--- src/rtl/md_pkg.sv ---
// Shared definitions for the multiply/divide sequencer:
// md_op encodings, FSM state enum and default busy-window lengths.
package md_pkg;

    localparam int unsigned MD_DATA_W = 32;

    localparam int unsigned MD_MULT_CYCLES_DEF = 5;
    localparam int unsigned MD_DIV_CYCLES_DEF  = 10;

    localparam logic [2:0] MD_NONE  = 3'd0;
    localparam logic [2:0] MD_MULT  = 3'd1;
    localparam logic [2:0] MD_MULTU = 3'd2;
    localparam logic [2:0] MD_DIV   = 3'd3;
    localparam logic [2:0] MD_DIVU  = 3'd4;
    localparam logic [2:0] MD_MTHI  = 3'd5;
    localparam logic [2:0] MD_MTLO  = 3'd6;

    typedef enum logic [1:0] {
        ST_IDLE = 2'd0,
        ST_MULT = 2'd1,
        ST_DIV  = 2'd2
    } md_state_e;

endpackage

--- src/rtl/md_arith.sv ---
// Combinational arithmetic for the md sequencer.
// Ports:
//   a, b       in  32  latched operands (a = multiplicand/dividend, b = multiplier/divisor)
//   is_signed  in  1   1 = signed (mult/div), 0 = unsigned (multu/divu)
//   prod       out 64  full product {hi,lo}
//   quo, rem   out 32  quotient / remainder (zero when divisor is zero)
// Macro MD_DIV_EN: when undefined the divider is removed and quo/rem tie to zero.
module md_arith
    import md_pkg::*;
(
    input  logic [MD_DATA_W-1:0]   a,
    input  logic [MD_DATA_W-1:0]   b,
    input  logic                   is_signed,
    output logic [2*MD_DATA_W-1:0] prod,
    output logic [MD_DATA_W-1:0]   quo,
    output logic [MD_DATA_W-1:0]   rem
);

    logic [2*MD_DATA_W-1:0] a_ext;
    logic [2*MD_DATA_W-1:0] b_ext;

    // One 64-bit multiplier serves both flavours: the low 64 bits of the
    // product of correctly extended operands are the same either way.
    always_comb begin
        a_ext = {{MD_DATA_W{is_signed & a[MD_DATA_W-1]}}, a};
        b_ext = {{MD_DATA_W{is_signed & b[MD_DATA_W-1]}}, b};
        prod  = a_ext * b_ext;
    end

`ifdef MD_DIV_EN
    // Divider; the signed overflow case is pinned explicitly.
    always_comb begin
        quo = '0;
        rem = '0;
        if (b == '0) begin
            quo = '0;
            rem = '0;
        end else if (is_signed) begin
            if (a == 32'h8000_0000 && b == 32'hFFFF_FFFF) begin
                quo = 32'h8000_0000;
                rem = '0;
            end else begin
                quo = MD_DATA_W'($signed(a) / $signed(b));
                rem = MD_DATA_W'($signed(a) % $signed(b));
            end
        end else begin
            quo = a / b;
            rem = a % b;
        end
    end
`else
    assign quo = '0;
    assign rem = '0;
`endif

endmodule

--- src/rtl/md_sequencer.sv ---
// Multi-cycle multiply/divide sequencer owning the HI/LO registers.
// Ports:
//   clk, reset       clock, asynchronous active-low reset
//   start, md_op     one-cycle operation request from E stage and its opcode
//   rs_val, rt_val   forwarded operands
//   rd_hi            selects HI (1) or LO (0) onto md_out
//   md_out           combinational read of HI/LO
//   busy             operation in progress
//   md_hold          start | busy, for the hazard unit
//   hi, lo           architectural HI/LO
// Macro MD_DIV_EN: enables div/divu; otherwise those ops are ignored.
module md_sequencer
    import md_pkg::*;
#(
    parameter int unsigned MULT_CYCLES = MD_MULT_CYCLES_DEF,
    parameter int unsigned DIV_CYCLES  = MD_DIV_CYCLES_DEF
) (
    input  logic        clk,
    input  logic        reset,
    input  logic        start,
    input  logic [2:0]  md_op,
    input  logic [31:0] rs_val,
    input  logic [31:0] rt_val,
    input  logic        rd_hi,
    output logic [31:0] md_out,
    output logic        busy,
    output logic        md_hold,
    output logic [31:0] hi,
    output logic [31:0] lo
);

    localparam int unsigned CNT_MAX = (MULT_CYCLES > DIV_CYCLES) ? MULT_CYCLES : DIV_CYCLES;
    localparam int unsigned CNT_W   = $clog2(CNT_MAX + 1);

    md_state_e        state, state_d;
    logic [CNT_W-1:0] count, count_d;
    logic [31:0]      op_a, op_a_d;
    logic [31:0]      op_b, op_b_d;
    logic             op_sgn, op_sgn_d;
    logic [31:0]      hi_d, lo_d;

    logic [63:0]      prod;
    logic [31:0]      quo;
    logic [31:0]      rem;

    md_arith u_arith (
        .a         (op_a),
        .b         (op_b),
        .is_signed (op_sgn),
        .prod      (prod),
        .quo       (quo),
        .rem       (rem)
    );

    // State, counter, latched operands and HI/LO
    always_ff @(posedge clk or negedge reset) begin
        if (!reset) begin
            state  <= ST_IDLE;
            count  <= '0;
            op_a   <= '0;
            op_b   <= '0;
            op_sgn <= 1'b0;
            hi     <= '0;
            lo     <= '0;
        end else begin
            state  <= state_d;
            count  <= count_d;
            op_a   <= op_a_d;
            op_b   <= op_b_d;
            op_sgn <= op_sgn_d;
            hi     <= hi_d;
            lo     <= lo_d;
        end
    end

    // Next-state: accept ops only in IDLE, retire result when count reaches 1
    always_comb begin
        state_d  = state;
        count_d  = count;
        op_a_d   = op_a;
        op_b_d   = op_b;
        op_sgn_d = op_sgn;
        hi_d     = hi;
        lo_d     = lo;
        unique case (state)
            ST_IDLE: begin
                if (start) begin
                    case (md_op)
                        MD_MULT, MD_MULTU: begin
                            op_a_d   = rs_val;
                            op_b_d   = rt_val;
                            op_sgn_d = (md_op == MD_MULT);
                            count_d  = CNT_W'(MULT_CYCLES);
                            state_d  = ST_MULT;
                        end
`ifdef MD_DIV_EN
                        MD_DIV, MD_DIVU: begin
                            op_a_d   = rs_val;
                            op_b_d   = rt_val;
                            op_sgn_d = (md_op == MD_DIV);
                            count_d  = CNT_W'(DIV_CYCLES);
                            state_d  = ST_DIV;
                        end
`endif
                        MD_MTHI: hi_d = rs_val;
                        MD_MTLO: lo_d = rs_val;
                        default: ;
                    endcase
                end
            end
            ST_MULT: begin
                count_d = count - CNT_W'(1);
                if (count == CNT_W'(1)) begin
                    hi_d    = prod[63:32];
                    lo_d    = prod[31:0];
                    state_d = ST_IDLE;
                end
            end
            ST_DIV: begin
`ifdef MD_DIV_EN
                count_d = count - CNT_W'(1);
                if (count == CNT_W'(1)) begin
                    // Zero divisor still burns the window but leaves HI/LO alone
                    if (op_b != '0) begin
                        hi_d = rem;
                        lo_d = quo;
                    end
                    state_d = ST_IDLE;
                end
`else
                count_d = '0;
                state_d = ST_IDLE;
`endif
            end
            default: begin
                count_d = '0;
                state_d = ST_IDLE;
            end
        endcase
    end

    assign busy    = (state != ST_IDLE);
    assign md_hold = start | busy;
    assign md_out  = rd_hi ? hi : lo;

endmodule

--- config.mk ---
export PLATFORM = asap7
export DESIGN_NAME = md_sequencer
export DESIGN_NICKNAME = d
export VERILOG_FILES = /design/src/rtl/md_pkg.sv /design/src/rtl/md_arith.sv /design/src/rtl/md_sequencer.sv
export SDC_FILE = /design/constraint.sdc
export NUM_CORES = 2
export LEC_CHECK = 0
export BUFFER_PORTS_ARGS = -buffer_cell BUFx2_ASAP7_75t_R
export CORE_ASPECT_RATIO = 0.9
export CORE_UTILIZATION = 42
export CORNER = TC
export DETAILED_ROUTE_END_ITERATION = 8
export HOLD_SLACK_MARGIN = 2.0
export SLEW_MARGIN = 5
export SYNTH_ARGS = -nofsm -noshare
export SYNTH_HDL_FRONTEND = slang
export SYNTH_SLANG_ARGS = --single-unit
--- constraint.sdc ---
# times in ps, capacitances in fF
create_clock -name clk -period 1410 [get_ports clk]
set_clock_uncertainty 15 [all_clocks]
set_input_delay 282 -clock clk [delete_from_list [all_inputs] [get_ports clk]]
set_output_delay 282 -clock clk [all_outputs]
set_load 1 [all_outputs]
==> metrics.txt <==
status finished, final reports clean; Seq/Total Area, Yosys 0.0797; post-cts repair resize count 0; slowest stage delay, CP ~130 ps; Worst path most repeated cell FAx1; WL M2 approximately 5900 um; Cells after DPL between 6,000 and 7,000; count of input and output buffers between 150 and 200; Synth Instances just under 6,000; Placer Congestion roughly 0.61; maxcap violations 0; Setup Fix Bufs, Post-CTS 0; share of layout cells above drive strength 1 0.219; Worst slew margin 0.139; Worst-Margin Slew 275 ps; Hold Path Class register to register; Total Routing Usage GR 0.114; FF-to-FF End hi[28]; FF-to-FF path depth 31; Synth top area share 0.326; Synth Flop Type DFFASRHQNx1; via count of the routed design approximately 44,000; leading cell types by count after synthesis INVx1, NOR2x1, FAx1; worst path required time 1455 ps; global-route wire length before repair between 20,000 and 25,000 um; delay-heaviest family, CP adder cells; Crit Path Category register to register; initial core utilization 0.423; Critical Path Source Type register; M4 Wirelength roughly 2200 um; grt ovf 0; Clock Sinks ~130; reg-to-reg setup timing slack 96 ps; pre-CTS WS roughly 120 ps; CTS tree done; M3 WL ~7400 um; endpoints failing setup 0; area added between synthesis and finish 3.89%; Antenna Cells 0; area leader, netlist FAx1; largest net degree at the start of global routing 72; Worst EP arrival around 1400 ps; DRC viols 0; detailed placement HPWL 13,400 um; H-tree levels 4; Yosys cell types 40; Setup crit end kind register; register bit total from synthesis 134; WHS Endpoint lo[4]; fin crit share 0.932; Final Max Slew Viols 0; final hold vios 0; post-route cell area about 660 um^2; slowest CP cell FAx1; CTS buffer count 17; RSZ-0062 raised after global routing no; vias in the first global route 41,700; total wire length between 15,000 and 20,000 um; syn avg cell area 0.107 um^2; CTS max path bufs 2; setup_tns 0 ps; DR WL/cell ~2.4 um; Core Region 0.00151 mm^2; Vias/cell a little under 7; CTS clk-pin slew, worst paths roughly 15 ps; Finished Layout Cells about 6,400; Post-Syn Area between 600 and 700 um^2; DIE HEIGHT 39.0 um; Skew-Pair Late Insertion Delay ~97 ps; Crit Path Max Fanout 28; r2r startpoint op_b[4]; Iter 0 DRT Violations 1,200; Layout Nets 7,164; Clock Tree Root BUFx8; Post-synth ARST share 1.00; yosys warns 1; fin crit period 1314 ps; Area contributors post-synth FAx1, NOR2x1, INVx1; IO Count 169; Pre-antenna DRT Iters 7; placed inst area roughly 650 um^2; Worst Path Buf+Inv 8; Core Rows about 140; die area about 0.0017 mm^2; hold path cells 1; setup ws final roughly 96 ps; dominant cell by count in the synthesized netlist INVx1; Final ANT Viol Nets 0; die width about 43 um; Hold Path Origin lo[4]; cts hold-fix bufs 0; Fmax achieved ~0.76 GHz
==> cells in the final DEF (no fill, tap or decap), types with 7 or more instances in the layout <==
cell type | netlist | final
AND2x2 | 80 | 80
AND3x1 | 51 | 51
AND4x1 | 7 | 7
AO21x1 | 149 | 149
AOI21x1 | 31 | 31
BUFx16f | 0 | 16
BUFx2 | 326 | 167
BUFx3 | 2 | 103
BUFx6f | 0 | 25
DFFASRHQNx1 | 134 | 134
FAx1 | 1019 | 1019
INVx1 | 1866 | 1865
MAJx2 | 127 | 127
NAND2x1 | 134 | 134
NOR2x1 | 1080 | 1080
OA211x2 | 54 | 54
OA21x2 | 104 | 104
OAI21x1 | 31 | 31
OR2x2 | 208 | 208
OR3x1 | 65 | 65
OR4x1 | 8 | 8
TIEHIx1 | 1 | 134
XNOR2x2 | 282 | 282
XOR2x2 | 141 | 141
==> worst max-delay path by stage <==
stage               cells past startpoint  slack (ps)  endpoint     from
floorplan                              39         154    hi[28]  op_a[1]
global placement                       31         129    hi[28]  op_a[6]
detailed placement                     32         122    hi[24]  op_a[6]
CTS                                    31         114    hi[28]  op_b[4]
global route                           31          53    hi[28]  op_b[3]
finish                                 31          96    hi[28]  op_b[4]
==> area by class of cell <==
| type | instances | area (um^2) |
|---|---|---|
| tie cells | 134 | 5.86 |
| inverters | 1866 | 81.6 |
| clock inverters | 15 | 2.49 |
| well taps | 341 | 9.94 |
| fillers | 7937 | 843 |
| clock buffers | 17 | 5.31 |
| multi-input cells | 3624 | 481 |
| repair buffers | 297 | 25.1 |
| flip-flops and latches | 134 | 50.8 |
==> kinds of logic (layout without fill, tap and decap cells) <==
group,after synthesis,count (layout),share of synthesized area
buffers and inverters,2194,2195,0.166
and+or+nand+nor,1645,1645,0.227
adders and majority gates,1146,1146,0.353
xor gates and xnor gates,427,427,0.108
AOI/OAI and AO/OA,406,406,0.0674
DFF,134,134,0.0797
other,1,134,0.0000686
==> per-layer routing <==
metal | global-route usage | vias to the layer above
M2 | 0.301 | 26500
M6 | 0 | 0
M1 | - | 14600
M7 | 0 | -
M3 | 0.221 | 3302
M4 | 0.0308 | 131
M5 | 0.00789 | 4
==> stage by stage <==
step	hold slack [ps]	utilization
floorplan	39.8	-
global placement	42.5	0.435
detailed placement	42.8	0.435
CTS	42.5	0.440
global route	43.7	0.440
finish	42.1	0.440
==> state kept, by name, summed over array words and instances, names as in the netlist <==
signal and cells:
hi 32, lo 32, op_a 32, op_b 32, count 4, op_sgn 1, state 1
Power is not shown: default switching activity piles up to over one toggle a cycle in this logic, so the estimate is an artifact.
